File: src/rtl/port_slot_scheduler.sv
// port_slot_scheduler: slot-matched per-port ready generator with per-destination ownership lock
// Ports:
//   clk, rst_n     clock, asynchronous active-low reset
//   slot_en        advance the global slot counter
//   vld_in/rx_in   per-port frame valid and destination index (WIDTH_SEL bits per port)
//   ready_out      per-port grant, combinational from registered state and vld_in/rx_in
//   slot_cnt_out   current slot counter
//   busy_out       per-destination lock
//   err_out        registered pulse: a valid port carries an out-of-range destination
module port_slot_scheduler #(
    parameter int PORT_NUB    = 8,
    parameter int WIDTH_SEL   = $clog2(PORT_NUB),
    parameter int SLOT_OFFSET = 2
) (
    input  logic                          clk,
    input  logic                          rst_n,
    input  logic                          slot_en,
    input  logic [PORT_NUB-1:0]           vld_in,
    input  logic [PORT_NUB*WIDTH_SEL-1:0] rx_in,
    output logic [PORT_NUB-1:0]           ready_out,
    output logic [WIDTH_SEL-1:0]          slot_cnt_out,
    output logic [PORT_NUB-1:0]           busy_out,
    output logic                          err_out
);
    logic [WIDTH_SEL-1:0] slot_cnt;
    logic [WIDTH_SEL-1:0] slot_cnt_d1;
    logic [WIDTH_SEL-1:0] slot_reg [PORT_NUB];
    logic [WIDTH_SEL-1:0] owner    [PORT_NUB];
    logic [WIDTH_SEL-1:0] dst      [PORT_NUB];
    logic [WIDTH_SEL-1:0] rx       [PORT_NUB];
    logic [PORT_NUB-1:0]  lock;
    logic [PORT_NUB-1:0]  vld_f;
    logic [PORT_NUB-1:0]  gnt;
    logic [PORT_NUB-1:0]  sel;
    logic [PORT_NUB-1:0]  taken;
    logic [PORT_NUB-1:0]  rel;
    logic                 err_now;

    assign rel          = vld_f & ~vld_in & gnt;
    assign ready_out    = (gnt & vld_in) | sel;
    assign slot_cnt_out = slot_cnt;
    assign busy_out     = lock;

    // Ports are scanned in index order; taken marks a destination already
    // claimed this cycle so only the lowest requesting port wins it.
    // An out-of-range rx matches no destination and is therefore never selected.
    always_comb begin
        taken   = '0;
        sel     = '0;
        err_now = 1'b0;
        for (int i = 0; i < PORT_NUB; i++) begin
            rx[i]   = rx_in[i*WIDTH_SEL +: WIDTH_SEL];
            err_now = err_now | (vld_in[i] & (int'(rx[i]) >= PORT_NUB));
            for (int d = 0; d < PORT_NUB; d++)
                if (vld_in[i] && !gnt[i] && rx[i] == WIDTH_SEL'(d) && !lock[d] &&
                    !taken[d] && slot_reg[d] == slot_cnt) begin
                    sel[i]   = 1'b1;
                    taken[d] = 1'b1;
                end
        end
    end

    // Releases are applied before grants; a destination being released is
    // still locked this cycle, so no grant can target it in the same cycle.
    always_ff @(posedge clk or negedge rst_n) begin
        if (!rst_n) begin
            slot_cnt    <= '0;
            slot_cnt_d1 <= '0;
            lock        <= '0;
            vld_f       <= '0;
            gnt         <= '0;
            err_out     <= 1'b0;
            for (int d = 0; d < PORT_NUB; d++) begin
                slot_reg[d] <= WIDTH_SEL'((d + SLOT_OFFSET) % PORT_NUB);
                owner[d]    <= '0;
                dst[d]      <= '0;
            end
        end else begin
            if (slot_en)
                slot_cnt <= (slot_cnt == WIDTH_SEL'(PORT_NUB - 1)) ? '0 : slot_cnt + 1'b1;
            slot_cnt_d1 <= slot_cnt;
            vld_f       <= vld_in;
            err_out     <= err_now;
            for (int i = 0; i < PORT_NUB; i++)
                if (rel[i]) begin
                    gnt[i] <= 1'b0;
                    for (int d = 0; d < PORT_NUB; d++)
                        if (dst[i] == WIDTH_SEL'(d) && owner[d] == WIDTH_SEL'(i)) begin
                            slot_reg[d] <= slot_cnt_d1;
                            lock[d]     <= 1'b0;
                        end
                end
            for (int i = 0; i < PORT_NUB; i++)
                if (sel[i]) begin
                    gnt[i] <= 1'b1;
                    dst[i] <= rx[i];
                    for (int d = 0; d < PORT_NUB; d++)
                        if (rx[i] == WIDTH_SEL'(d)) begin
                            lock[d]  <= 1'b1;
                            owner[d] <= WIDTH_SEL'(i);
                        end
                end
        end
    end
endmodule
File: config.mk
export PLATFORM = ihp-sg13g2
export DESIGN_NAME = port_slot_scheduler
export DESIGN_NICKNAME = d
export VERILOG_FILES = /design/src/rtl/port_slot_scheduler.sv
export SDC_FILE = /design/constraint.sdc
export NUM_CORES = 1
export LEC_CHECK = 0
export BUFFER_PORTS_ARGS = -buffer_cell sg13g2_buf_2
export CAP_MARGIN = 20
export CORE_ASPECT_RATIO = 0.5
export CORE_MARGIN = 35
export CORE_UTILIZATION = 56
export DETAILED_ROUTE_END_ITERATION = 8
export GPL_ROUTABILITY_DRIVEN = 0
export PLACE_DENSITY = 0.87
export SYNTH_ARGS = -nofsm -noshare
export SYNTH_HDL_FRONTEND = slang
export SYNTH_SLANG_ARGS = --single-unit
File: constraint.sdc
create_clock -name clk -period 1.55 [get_ports clk]
set_input_delay 0.0775 -clock clk [delete_from_list [all_inputs] [get_ports clk]]
set_output_delay 0.0775 -clock clk [all_outputs]
set_load 0.02 [all_outputs]
## Word level (Yosys, flattened, before mapping)

Index checks and enable logic that the tools add are counted.

| word-level totals | value |
|---|---|
| logic and storage cells | 1067 |
| output and inout port bits | 20 |
| flip-flop bits (word level) | 102 |

| operators by class | value |
|---|---|
| mux-type cells | 424 |
| reduce and logical (&&, ||, !) cells | 424 |
| bitwise operators | 5 |
| add/sub/neg operators | 1 |
| equal/unequal tests | 177 |

Operator list:

| operator | number |
|---|---|
| 3-bit two-way mux | 129 |
| 24-bit two-way mux | 16 |
| 1-bit logical AND | 320 |
| 3-bit equality test, second input constant | 97 |
| 1-bit two-way mux | 263 |
| 3-bit by 2-bit equality test with 1-bit output, second input constant | 48 |
| 8-bit two-way mux | 16 |
| 3-bit by 1-bit equality test with 1-bit output, second input constant | 24 |
| 1-bit logical NOT | 72 |
| 3-bit logical NOT | 24 |
| 8-bit bitwise AND | 3 |
| 3-bit equality test | 8 |
| 2-bit nonzero test | 8 |
| 8-bit NOT | 1 |
| 8-bit bitwise OR | 1 |
| 3-bit by 1-bit adder with 3-bit output, second input constant | 1 |

## Depth between registers and ports, before layout

Gate-level depths: netlist (run 1).

| depth | value |
|---|---|
| depth in word-level cells | 42 |
| depth in mapped cells | 12 |

## Worst setup path after synthesis (run 1)

Ideal clock, no wire load.

| timing | value |
|---|---|
| path kind | register to register |
| from | register slot_cnt[0] (netlist: slot_cnt_out[0]) |
| to | register dst[16] (netlist name) |
| required time | 1.428 ns |
| cell stages (with the launch flop) | 11 |
| arrival | 1.429 ns |
| path buffers | 3 |
| library setup time | 0.122 ns |
| path slack | -0.001 ns |
| path through | dfrbpq_1 buf_8 xnor2_1 or4_1 buf_1 or3_1 buf_1 or4_1 and3_1 nand2b_1 mux2_1 |

| between the ends | value |
|---|---|
| cells in the longest elaborated chain, start to end | 18 |
| elaborated cells on any way between the ends | 88 |
| classes of those cells | 8 x eq/ne; 24 x mux; 56 x reduce/logical |

RTL lines:

| element | RTL line | RTL |
|---|---|---|
| start: declaration | 25 | `logic [WIDTH_SEL-1:0] slot_cnt;` |
| start signal: assignment | 80 | `slot_cnt <= (slot_cnt == WIDTH_SEL'(PORT_NUB - 1)) ? '0 : slot_cnt + 1'b1;` |
| 3-bit equality test | 56 | `!taken[d] && slot_reg[d] == slot_cnt) begin` |
| 1-bit logical AND | 56 |  |
| 1-bit two-way mux | 55 | `if (vld_in[i] && !gnt[i] && rx[i] == WIDTH_SEL'(d) && !lock[d] &&` |
| 1-bit logical NOT | 56 |  |
| 1-bit logical AND | 55 |  |
| 1-bit logical AND | 56 |  |
| 1-bit two-way mux | 55 |  |
| 1-bit logical NOT | 56 |  |
| 1-bit logical AND | 55 |  |
| 1-bit logical AND | 56 |  |
| 1-bit two-way mux (7 in a row) | 55 |  |
| 1-bit two-way mux * | 55 |  |
| end signal: indexed assignment | 96 | `dst[i] <= rx[i];` |
| end: declaration | 29 | `logic [WIDTH_SEL-1:0] dst [PORT_NUB];` |

Every way passes the cells marked *; elsewhere a longest branch is shown, timed or not.
A chain may end at the register's enable or synchronous reset.

## Worst setup path after layout (run 1)

| timing | value |
|---|---|
| from | register slot_cnt[0] (netlist: slot_cnt_out[0]) |
| to | output ready_out[4] |

| between the ends | value |
|---|---|
| cells in the longest elaborated chain, start to end | 27 |
| elaborated cells on any way between the ends | 153 |
| classes of those cells | 8 x eq/ne; 40 x mux; 1 x bitwise; 104 x reduce/logical |

RTL lines:

| element | RTL line | RTL |
|---|---|---|
| 3-bit equality test | 56 |  |
| 1-bit logical AND | 56 |  |
| 1-bit two-way mux | 55 |  |
| 1-bit logical NOT | 56 |  |
| 1-bit logical AND | 55 |  |
| 1-bit logical AND | 56 |  |
| 1-bit two-way mux | 55 |  |
| 1-bit logical NOT | 56 |  |
| (+5 left out) | -- |  |
| 1-bit logical AND | 56 |  |
| 1-bit two-way mux | 55 |  |
| 1-bit logical NOT | 56 |  |
| 1-bit logical AND | 55 |  |
| 1-bit logical AND | 56 |  |
| 1-bit two-way mux (7 in a row) | 55 |  |
| 1-bit two-way mux * | 55 |  |
| 8-bit bitwise OR * | 40 | `assign ready_out = (gnt & vld_in) \| sel;` |
| end: declaration | 20 | `output logic [PORT_NUB-1:0] ready_out,` |

Marked as above.

==> results of run 1 <==
per-stage QoR:
step           utilization  power, uW  instances
2_1_floorplan            -       7662        887
3_3_place_gp        0.6531       8740       1066
3_5_place_dp        0.6531       8949       1066
4_1_cts             0.7346      11880       1171
5_1_grt             0.7611      13050       1208
6_report            0.7611      12760       1208
where the power goes:
part	total (uW)	internal (uW)	switching, uW
clock	2530	1600	921
sequential	5740	4880	859
combinational	4490	2090	2400
worst paths after layout:
| path | slack, ns | end | from | depth (start not counted) |
|---|---|---|---|---|
| max in group asynchronous | 0.95 | slot_reg[4] | rst_n | 3 |
| setup reg to reg | -0.41 | dst[6] | gnt[0] | 15 |
| min in group asynchronous | 0.17 | vld_f[5] | rst_n | 2 |
| hold / removal | 0.02 | dst[6] | rx_in[15] | 2 |
| setup / recovery | -0.49 | ready_out[4] | slot_cnt_out[0] | 11 |
| hold reg to reg | 0.29 | slot_cnt_d1[0] | slot_cnt_out[0] | 0 |
worst reg2reg max path, stage delays in order (launching register included):
cell and delay [ns]:
dfrbpq_2 0.19, nand3b_1 0.15, buf_4 0.13, buf_1 0.07, nor2_2 0.09, nor3_2 0.08
buf_8 0.10, buf_8 0.08, nand3_1 0.05, nand4_1 0.24, nor4_2 0.18, buf_2 0.11
buf_1 0.09, buf_8 0.08, buf_8 0.07, mux2_1 0.15
kinds of logic after synthesis:
group / count (synthesis) / synth area share
multiplexers: 37 / 0.05697
XOR/XNOR: 27 / 0.02972
other: 1 / 0.0005505
AO/OA/AOI/OAI: 146 / 0.1111
buffers and inverters: 116 / 0.07349
flip-flops: 102 / 0.3790
AND/OR/NAND/NOR: 458 / 0.3491
what timing repair did:
| item | 4_1_cts | 5_1_grt |
|---|---|---|
| hold buffers | 12 | 0 |
| endpoints found under the setup margin | 45 | 82 |
| hold endpoints to repair | 14 | 0 |
| pin swaps | 43 | 51 |
| setup buffers | 67 | 59 |
| gates resized for setup | 42 | 57 |
per-layer routing:
metal	part of all wire	wire length [um]	vias up
Metal5	0.034	1618	-
Metal4	0.20	9209	207
Metal3	0.40	18620	1389
Metal2	0.37	17580	4235
Metal1	-	-	3867
synth_stat cells (all sizes together):
master  number  area share
a21o        22       0.021
a21oi       31       0.021
a221oi       6      0.0066
a22oi       16       0.013
and2        12      0.0083
and3        14       0.013
and4         6      0.0066
buf         69       0.054
dfrbpq     102        0.38
inv         47       0.019
mux2        33       0.045
mux4         4       0.012
nand2       57       0.031
nand2b      40       0.029
nand3       55       0.038
nand3b      20       0.019
nand4       39       0.032
nor2        72       0.043
nor2b       25       0.017
nor3        53       0.045
nor4        35       0.040
o21ai       71       0.049
or2         14      0.0096
or3          7      0.0067
or4          9      0.0099
tielo        1     0.00055
xnor2       14       0.015
xor2        13       0.014
area by class of cell:
cell class | count | area share
multi-input cells | 668 | 0.4395
flip-flops and latches | 102 | 0.2971
repair buffers | 358 | 0.1980
clock buffers | 22 | 0.04662
inverters | 47 | 0.01518
clock inverters | 10 | 0.003230
tie cells | 1 | 0.0004307
layout by cell type, fill, tap and decap left out, drive strengths merged:
cell type    count
nand2b          40
nand3b          20
or3              7
mux4             4
buf            368
nand3           55
a21oi           31
nand2           57
nor2            72
and3            14
a21o            22
or2             14
nor2b           25
xor2            13
o21ai           71
mux2            33
nor3            53
nand4           39
nor4            35
dfrbpq         102
tielo            1
xnor2           14
inv             57
or4              9
a22oi           16
and4             6
a221oi           6
dlygate4sd3     12
and2            12
==> reports/qor.yml, run 1 <==
global_route:
  grt_busiest_layer: "Metal2"
  grt_pass1_vias: 8212
  grt_pass1_wl_um: 60030
  grtUsagemetal3: 0.1600
  grt_util_all_layers: 0.1026
  grt_max_degree: 17
  use_metal2: 0.2361
  metal4_usage: 0.01332
  grt.overflow.total: 0
  antenna_found_initial: 0
sta:
  skew_ns: 0.01240
  finalMaxSlewViolations: 0
  fin_crit_ns: 2.038
  setup_ws_ns: -0.4881
  tns_ns: -12.02
  holdWs_ns: 0.02050
  setup_viol: 67
  post-route-period-util: 1.315
  tightest_slew_ns: 0.3353
  drv_fanout: 1
  rsz0062_at_grt: "true"
  hold_violations: 0
  timing.fmax_ghz: 0.4907
  relSlewSlack: 0.8663
clock_tree:
  cts_root_buf: "buf_8"
  cts_tree: "built"
  cts.path.max_buffers: 2
  clock_latency_ns: 0.31
  clkTransAtPathRegs_ns: 0.03
  cts_sinks: 102
  htreeDepth: 4
  cts_buffers: 17
pwr:
  power_density_mw_per_mm2: 757.0
  irDropWorstVdd_mv: 11.77
  p_leak_uw: 0.4934
logic_synthesis:
  synth_seq_cells: 102
  synth_nets: 922
  syn_area_mm2: 0.01319
  synth_area_per_cell_um2: 14.86
  syn_inst: 887
  yosysUniqueCellTypes: 35
  ys.warnings.count: 1
  ys_seq_area_frac: 0.3790
worst_setup_path:
  cp_top_family: "simple AND/OR/NAND/NOR gates"
  path_buf_inv: 4
  slowest_delay_ns: 0.27
  slowest_stage: "or4_1"
  critPathKind: "reg2out"
  path_cells: "buf_1, xor2_1, or4_1, nor3_2, buf_2, buf_1, and2_1, and2_2, nor4_2, o21ai_1, buf_2"
  required_ns: 1.47
  path_max_fanout: 8
  endpoint_kind: "output port"
  critPathArrivalTime_ns: 1.96
  crit_path_start_kind: "flip-flop"
status:
  status: "finished with violations"
  violations: "max-fanout violations, negative setup slack"
cells_and_area:
  fin_area_mm2: 0.01685
  diodes: 0
  fillerInstances: 778
  layout-drive-gt1-share: 0.1821
  area.growth.synth_to_final_pct: 27.81
  seqCellArea_mm2: 0.005006
  multiInputGateArea_mm2: 0.007406
  nets: 1230
hold_path:
  min_path_type: "in2reg"
floorplanning:
  core-area_mm2: 0.02214
  n_tap_cell: 0
  die_h_um: 178.5
  die_w_um: 287
  rows: 27
  initial_core_util: 0.5955
  io_pins: 55
  die_area_mm2: 0.05123
drt:
  post-route-drc-count: 0
  drt-initial-drc-count: 1528
  antenna_left: 0
  vias: 9698
  dr.pass1.iters: 6
  routedWlPerCell_um: 38.93
  wl_um: 47030
  viasPerCell: 8.028
placement:
  io_buffers: 53
  post_dp_cell_area_mm2: 0.01446
  dpl.hpwl_um: 29610
  post-place-ws_ns: -0.1501
run:
  maxCapViolations: 0
Note: power is estimated with default switching activity, not from simulation.
==> run 2, diff against run 1 <==
--- a/config.mk
+++ b/config.mk
@@ -9,10 +9,11 @@
 export CAP_MARGIN = 20
 export CORE_ASPECT_RATIO = 0.5
 export CORE_MARGIN = 35
-export CORE_UTILIZATION = 56
+export CORE_UTILIZATION = 60
+export CTS_BUF_LIST = sg13g2_buf_4 sg13g2_buf_8 sg13g2_buf_16
 export DETAILED_ROUTE_END_ITERATION = 8
 export GPL_ROUTABILITY_DRIVEN = 0
-export PLACE_DENSITY = 0.87
+export PLACE_DENSITY = 0.89
 export SYNTH_ARGS = -nofsm -noshare
 export SYNTH_HDL_FRONTEND = slang
 export SYNTH_SLANG_ARGS = --single-unit
==> constraint.sdc (replaced) <==
create_clock -name clk -period 2.4 [get_ports clk]
set_input_delay 0.12 -clock clk [delete_from_list [all_inputs] [get_ports clk]]
set_output_delay 0.12 -clock clk [all_outputs]
set_load 0.02 [all_outputs]
==> run 2 against run 1 <==
  * The run ends with max-fanout violations unresolved
  * Final cell count shrank 22%
  * Critical path depth unchanged
  * Critical endpoint is now ready_out[3]
  * Die area is 4.6% lower
  * Clock skew shrank 0.0050 ns
  * Sequential cell count did not move
  * Clock-buffer cell count down 5
  * Via count decreased by 25%
  * Worst setup slack improved by 0.64 ns
  * Global-route usage down 1.3 points
  * Non-clock buffer count shrank 260
  * Final area down 16%
==> reports/qor.yml, run 2 (synthesis results as in run 1) <==
cells_and_area:
  mostFrequentLayoutCells: "dfrbpq_1 (102), o21ai_1 (71), nor2_1 (60)"
  fin_area_mm2: 0.01419  # -16%
  seqCellArea_mm2: 0.004997  # -0.18%
  fillerInstances: 909  # +17%
  layout-drive-gt1-share: 0.1251  # -0.05699
  final_common_cell: "dfrbpq_1"
  diodes: 0  # unchanged
  nets: 970  # -21%
  area.growth.synth_to_final_pct: 7.596
  multiInputGateArea_mm2: 0.007223  # -2.5%
status:
  violations: "max-fanout violations"
  status: "finished with violations"
sta:
  setup_ws_ns: 0.1472  # +0.6352 ns
  relSlewSlack: 0.7713  # -0.09500
  skew_ns: 0.007439  # -0.004958 ns
  finalMaxSlewViolations: 0  # unchanged
  tightest_slew_ns: 0.5735  # +0.2382 ns
  post-route-period-util: 0.9387
  fin_crit_ns: 2.253
  timing.fmax_ghz: 0.4439
  hold_violations: 0  # unchanged
  drv_fanout: 1  # unchanged
  rsz0062_at_grt: "false"
  tns_ns: 0  # +12.02 ns
  setup_viol: 0  # -100%
floorplanning:
  die_area_mm2: 0.04889  # -4.6%
  core-area_mm2: 0.02057  # -7.1%
  die_h_um: 174.8  # -2.1%
  initial_core_util: 0.6411  # +0.04559
  die_w_um: 279.6  # -2.6%
  n_tap_cell: 0  # unchanged
  io_pins: 55  # unchanged
  rows: 26  # -3.7%
pwr:
  p_leak_uw: 0.4999  # +1.3%
  seqPwrFrac: 0.510  # +0.060
  p_comb_frac: 0.273  # -0.079
  irDropWorstVdd_mv: 15.06  # +28%
  swShare: 0.3043  # -0.02314
  power_density_mw_per_mm2: 506.1  # -33%
  p_sw_uw: 2185  # -48%
  p_clk_frac: 0.217  # +0.019
  p_int_uw: 4994  # -42%
clock_tree:
  cts.path.max_buffers: 2  # unchanged
  cts_buffers: 17  # unchanged
  cts_tree: "built"
  clock_latency_ns: 0.30  # about the same
  cts_sinks: 102  # unchanged
  htreeDepth: 4  # unchanged
  clkTransAtPathRegs_ns: 0.03  # about the same
  cts_root_buf: "buf_8"
placement:
  post_dp_cell_area_mm2: 0.01319  # -8.8%
  dpl.hpwl_um: 27250  # -8.0%
  post-place-ws_ns: 0.4958  # +0.6459 ns
  io_buffers: 53  # unchanged
global_route:
  grt_max_degree: 17  # unchanged
  grt.overflow.total: 0  # unchanged
  antenna_found_initial: 0  # unchanged
  grt_pass1_vias: 6976  # -15%
  grt_util_all_layers: 0.08927  # -0.01333
  grt_pass1_wl_um: 50270  # -16%
drt:
  wl_metal3_um: 16350  # -12%
  dr.pass1.iters: 5  # -1
  routedWlPerCell_um: 36.31  # -6.7%
  wl_metal4_um: 3110  # -66%
  antenna_left: 0  # unchanged
  post-route-drc-count: 0  # unchanged
  drt-initial-drc-count: 831  # -46%
  vias: 7287  # -25%
  viasPerCell: 7.727  # -3.7%
  top_layer: "Metal5"
  wirelength_metal2_um: 14310  # -19%
  wl_um: 34240  # -27%
worst_setup_path:
  path_max_fanout: 7  # -1
  critPathKind: "in2out"
  endpoint_kind: "output port"
  critPathArrivalTime_ns: 2.13  # +0.17 ns
  crit_path_start_kind: "primary input"
  required_ns: 2.28  # +0.81 ns
run:
  maxCapViolations: 0  # unchanged
hold_path:
  min_path_type: "in2reg"
run 2: changes by cell type in the layout (fill, tap and decap cells not counted), moves of 7 or more:
cell	change
nor4_2	-7
buf_8	-26
buf_2	-34
a21oi_1	+7
a21oi_2	-7
nor4_1	+7
buf_1	-197
run 2: layer usage:
layer   track usage  vias to the layer above
Metal1            -                     3324
Metal2       0.1955                     3347
Metal3       0.1602                      555
Metal4     0.004321                       61
Metal5    0.0002818                        -
run 2: layout make-up:
class                   instances  share of cell area
multi-input cells             668              0.5091
flip-flops and latches        102              0.3522
repair buffers                 98             0.06344
clock buffers                  17             0.05282
inverters                      47             0.01803
clock inverters                10            0.003837
tie cells                       1           0.0005116
run 2: power groups by stage:
stage / clock network (uW) / registers [uW] / logic, uW
6_report: 1560 / 3660 / 1960
5_1_grt: 1630 / 3700 / 2100
4_1_cts: 1560 / 3630 / 1900
3_5_place_dp: 0 / 3640 / 1860
3_3_place_gp: 0 / 3620 / 1780
2_1_floorplan: 0 / 3390 / 1550
run 2: worst paths after layout:
path | cells past startpoint | endpoint | slack [ns] | startpoint
setup reg to reg | 10 | dst[7] | 0.42 | slot_cnt_out[2]
hold reg to reg | 0 | slot_cnt_d1[1] | 0.32 | slot_cnt_out[1]
hold / removal | 3 | dst[22] | 0.03 | rx_in[1]
max in group asynchronous | 4 | dst[2] | 1.47 | rst_n
min in group asynchronous | 1 | vld_f[5] | 0.09 | rst_n
setup / recovery | 11 | ready_out[3] | 0.15 | vld_in[1]
run 2: what timing repair did:
action | CTS | global route
gates resized for setup | 0 | 3
hold buffers | 9 | 0
setup buffers | 0 | 5
setup endpoints to repair | 0 | 4
endpoints found under the hold margin | 9 | 0
run 2: metrics by stage:
step / hold slack (ns) / utilization / power, uW / instances
global route: 0.02025 / 0.6897 / 7430 / 943
detailed placement: 0.2400 / 0.6411 / 5496 / 902
floorplan: 0.1522 / - / 4946 / 887
finish: 0.03177 / 0.6897 / 7180 / 943
CTS: 0.02040 / 0.6873 / 7091 / 938
global placement: 0.2380 / 0.6411 / 5400 / 902
run 2: worst max-delay path, cell delays in order:
cell	delay, ns
dlygate4sd3_1	0.35
buf_2	0.10
nand3b_1	0.24
nor2_1	0.28
nor3_2	0.14
buf_1	0.11
nand3b_1	0.06
nand4_1	0.24
nor4_2	0.27
o21ai_1	0.09
buf_2	0.12
==> run 3, diff against run 2 <==
--- a/config.mk
+++ b/config.mk
@@ -13,6 +13,7 @@
 export CTS_BUF_LIST = sg13g2_buf_4 sg13g2_buf_8 sg13g2_buf_16
 export DETAILED_ROUTE_END_ITERATION = 8
 export GPL_ROUTABILITY_DRIVEN = 0
+export GPL_TIMING_DRIVEN = 0
 export PLACE_DENSITY = 0.89
 export SYNTH_ARGS = -nofsm -noshare
 export SYNTH_HDL_FRONTEND = slang
==> run 3 against run 2 <==
  * The flow still finishes with violations (max-fanout violations)
  * Worst setup slack worse by 0.051 ns
  * Die area unchanged
  * Non-clock buffer count up 58
  * Critical path type is now reg2out
  * Largest power group unchanged
==> reports/qor.yml, run 3 (synthesis results as in run 1) <==
cells_and_area:
  area.growth.synth_to_final_pct: 12.55
  nets: 1028  # +6.0%
  diodes: 0  # unchanged
  layout-drive-gt1-share: 0.1329  # +0.007735
  final_common_cell: "dfrbpq_1"
  mostFrequentLayoutCells: "dfrbpq_1 (102), buf_1 (77), o21ai_1 (71)"
clock_tree:
  cts_buffers: 17  # unchanged
  cts_root_buf: "buf_8"
  cts.path.max_buffers: 2  # unchanged
  cts_sinks: 102  # unchanged
  cts_tree: "built"
  htreeDepth: 4  # unchanged
  clock_latency_ns: 0.30  # about the same
  clkTransAtPathRegs_ns: 0.03  # about the same
placement:
  io_buffers: 38  # -28%
  post-place-ws_ns: 0.3004  # -0.1954 ns
  dpl.hpwl_um: 27290  # +0.12%
drt:
  antenna_left: 0  # unchanged
  dr.pass1.iters: 5  # unchanged
  routedWlPerCell_um: 34.56  # -4.8%
  vias: 7471  # +2.5%
  drt-initial-drc-count: 748  # -10%
  wl_um: 34600  # +1.0%
  viasPerCell: 7.464  # -3.4%
  post-route-drc-count: 0  # unchanged
sta:
  drv_fanout: 1  # unchanged
  holdWs_ns: 0.02582  # -0.005951 ns
  tightest_slew_ns: 0.5944  # +0.02087 ns
  timing.fmax_ghz: 0.4340  # -2.2%
  post-route-period-util: 0.9600  # +0.02134
  finalMaxSlewViolations: 0  # unchanged
  skew_ns: 0.006965  # -0.0004748 ns
  setup_viol: 0  # unchanged
  relSlewSlack: 0.7630  # -0.008326
  setup_ws_ns: 0.09594  # -0.05121 ns
  hold_violations: 0  # unchanged
  fin_crit_ns: 2.304  # +0.05121 ns
floorplanning:
  initial_core_util: 0.6411  # unchanged
  die_w_um: 279.6  # unchanged
  rows: 26  # unchanged
  die_area_mm2: 0.04889  # unchanged
  die_h_um: 174.8  # unchanged
  core-area_mm2: 0.02057  # unchanged
  io_pins: 55  # unchanged
  n_tap_cell: 0  # unchanged
pwr:
  swShare: 0.3019  # -0.002482
  p_int_uw: 5130  # +2.7%
  power_density_mw_per_mm2: 495.2  # -2.2%
  p_comb_frac: 0.319  # +0.046
  p_clk_frac: 0.210  # -0.007
  irDropWorstVdd_mv: 8.138  # -46%
  p_leak_uw: 0.4631  # -7.4%
  p_sw_uw: 2218  # +1.5%
  finalPower_uw: 7348  # +2.3%
  seqPwrFrac: 0.470  # -0.040
worst_setup_path:
  critPathKind: "reg2out"
  r2r_setup_slack_ns: 0.37  # -0.05 ns
  endpoint_kind: "output port"
  crit_path_start_kind: "flip-flop"
  path_max_fanout: 8  # +1
  slowest_stage: "nor4_1"
  critPathArrivalTime_ns: 2.18  # +0.05 ns
  crit_top_cell: "buf_2"
  path_cells: "buf_8, buf_2, xnor2_1, nor4_1, nand3_1, nand4_1, buf_2, a21o_1, buf_2"
  path_buf_inv: 4  # unchanged
  required_ns: 2.28  # about the same
  cp_top_family: "simple AND/OR/NAND/NOR gates"
  slowest_delay_ns: 0.50  # +0.15 ns
status:
  violations: "max-fanout violations"
  status: "finished with violations"
global_route:
  grt.overflow.total: 0  # unchanged
  grt_max_degree: 17  # unchanged
  grt_pass1_wl_um: 50370  # +0.20%
  grt_util_all_layers: 0.08934  # about the same
  grt_pass1_vias: 7046  # +1.0%
  antenna_found_initial: 0  # unchanged
run:
  maxCapViolations: 0  # unchanged
hold_path:
  min_path_type: "in2reg"
[run 3: repair_timing]
action,in CTS,in global routing
resized for setup,1,6
pin swaps,2,7
hold buffers,10,1
hold endpoints to repair,12,1
setup endpoints to repair,2,8
setup buffers,1,12
[run 3: area by class of cell]
cell class	count	area (um2)
clock inverters	10	54.43
clock buffers	17	749.3
repair buffers	88	814.7
tie cells	1	7.258
fillers	892	5728
flip-flops and latches	102	4997
inverters	47	255.8
plain buffers	68	705.8
multi-input cells	668	7256
[run 3: metrics by stage]
| stage | util | setup TNS [ns] | area (um2) | cells |
|---|---|---|---|---|
| floorplan | - | 0 | 13190 | 887 |
| global placement | 0.6578 | 0 | 13530 | 925 |
| detailed placement | 0.6670 | 0 | 13720 | 951 |
| CTS | 0.7149 | 0 | 14700 | 989 |
| global route | 0.7215 | -0.004272 | 14840 | 1001 |
| finish | 0.7215 | 0 | 14840 | 1001 |
[run 3: final timing paths]
kind	endpoint	cells past startpoint	startpoint
min in group asynchronous	vld_f[5]	2	rst_n
setup reg to reg	dst[1]	10	slot_cnt_out[0]
max in group asynchronous	slot_reg[9]	5	rst_n
hold / removal	dst[7]	2	rx_in[16]
setup / recovery	ready_out[1]	9	slot_cnt_out[0]
hold reg to reg	slot_cnt_d1[2]	0	slot_cnt_out[2]
[run 3: power groups by stage]
stage               Clock, uW  Sequential, uW  Combinational (uW)
finish                   1550            3460                2350
global route             1620            3490                2490
CTS                      1560            3440                2240
detailed placement          0            3450                2190
global placement            0            3440                2080
floorplan                   0            3390                1550
[run 3: per-layer routing]
metal / global-route usage / up-vias / wire length, um
Metal5: 0.004439 / - / 870
Metal4: 0.005185 / 62 / 3245
Metal3: 0.1545 / 553 / 15920
Metal2: 0.1969 / 3424 / 14560
Metal1: - / 3432 / -
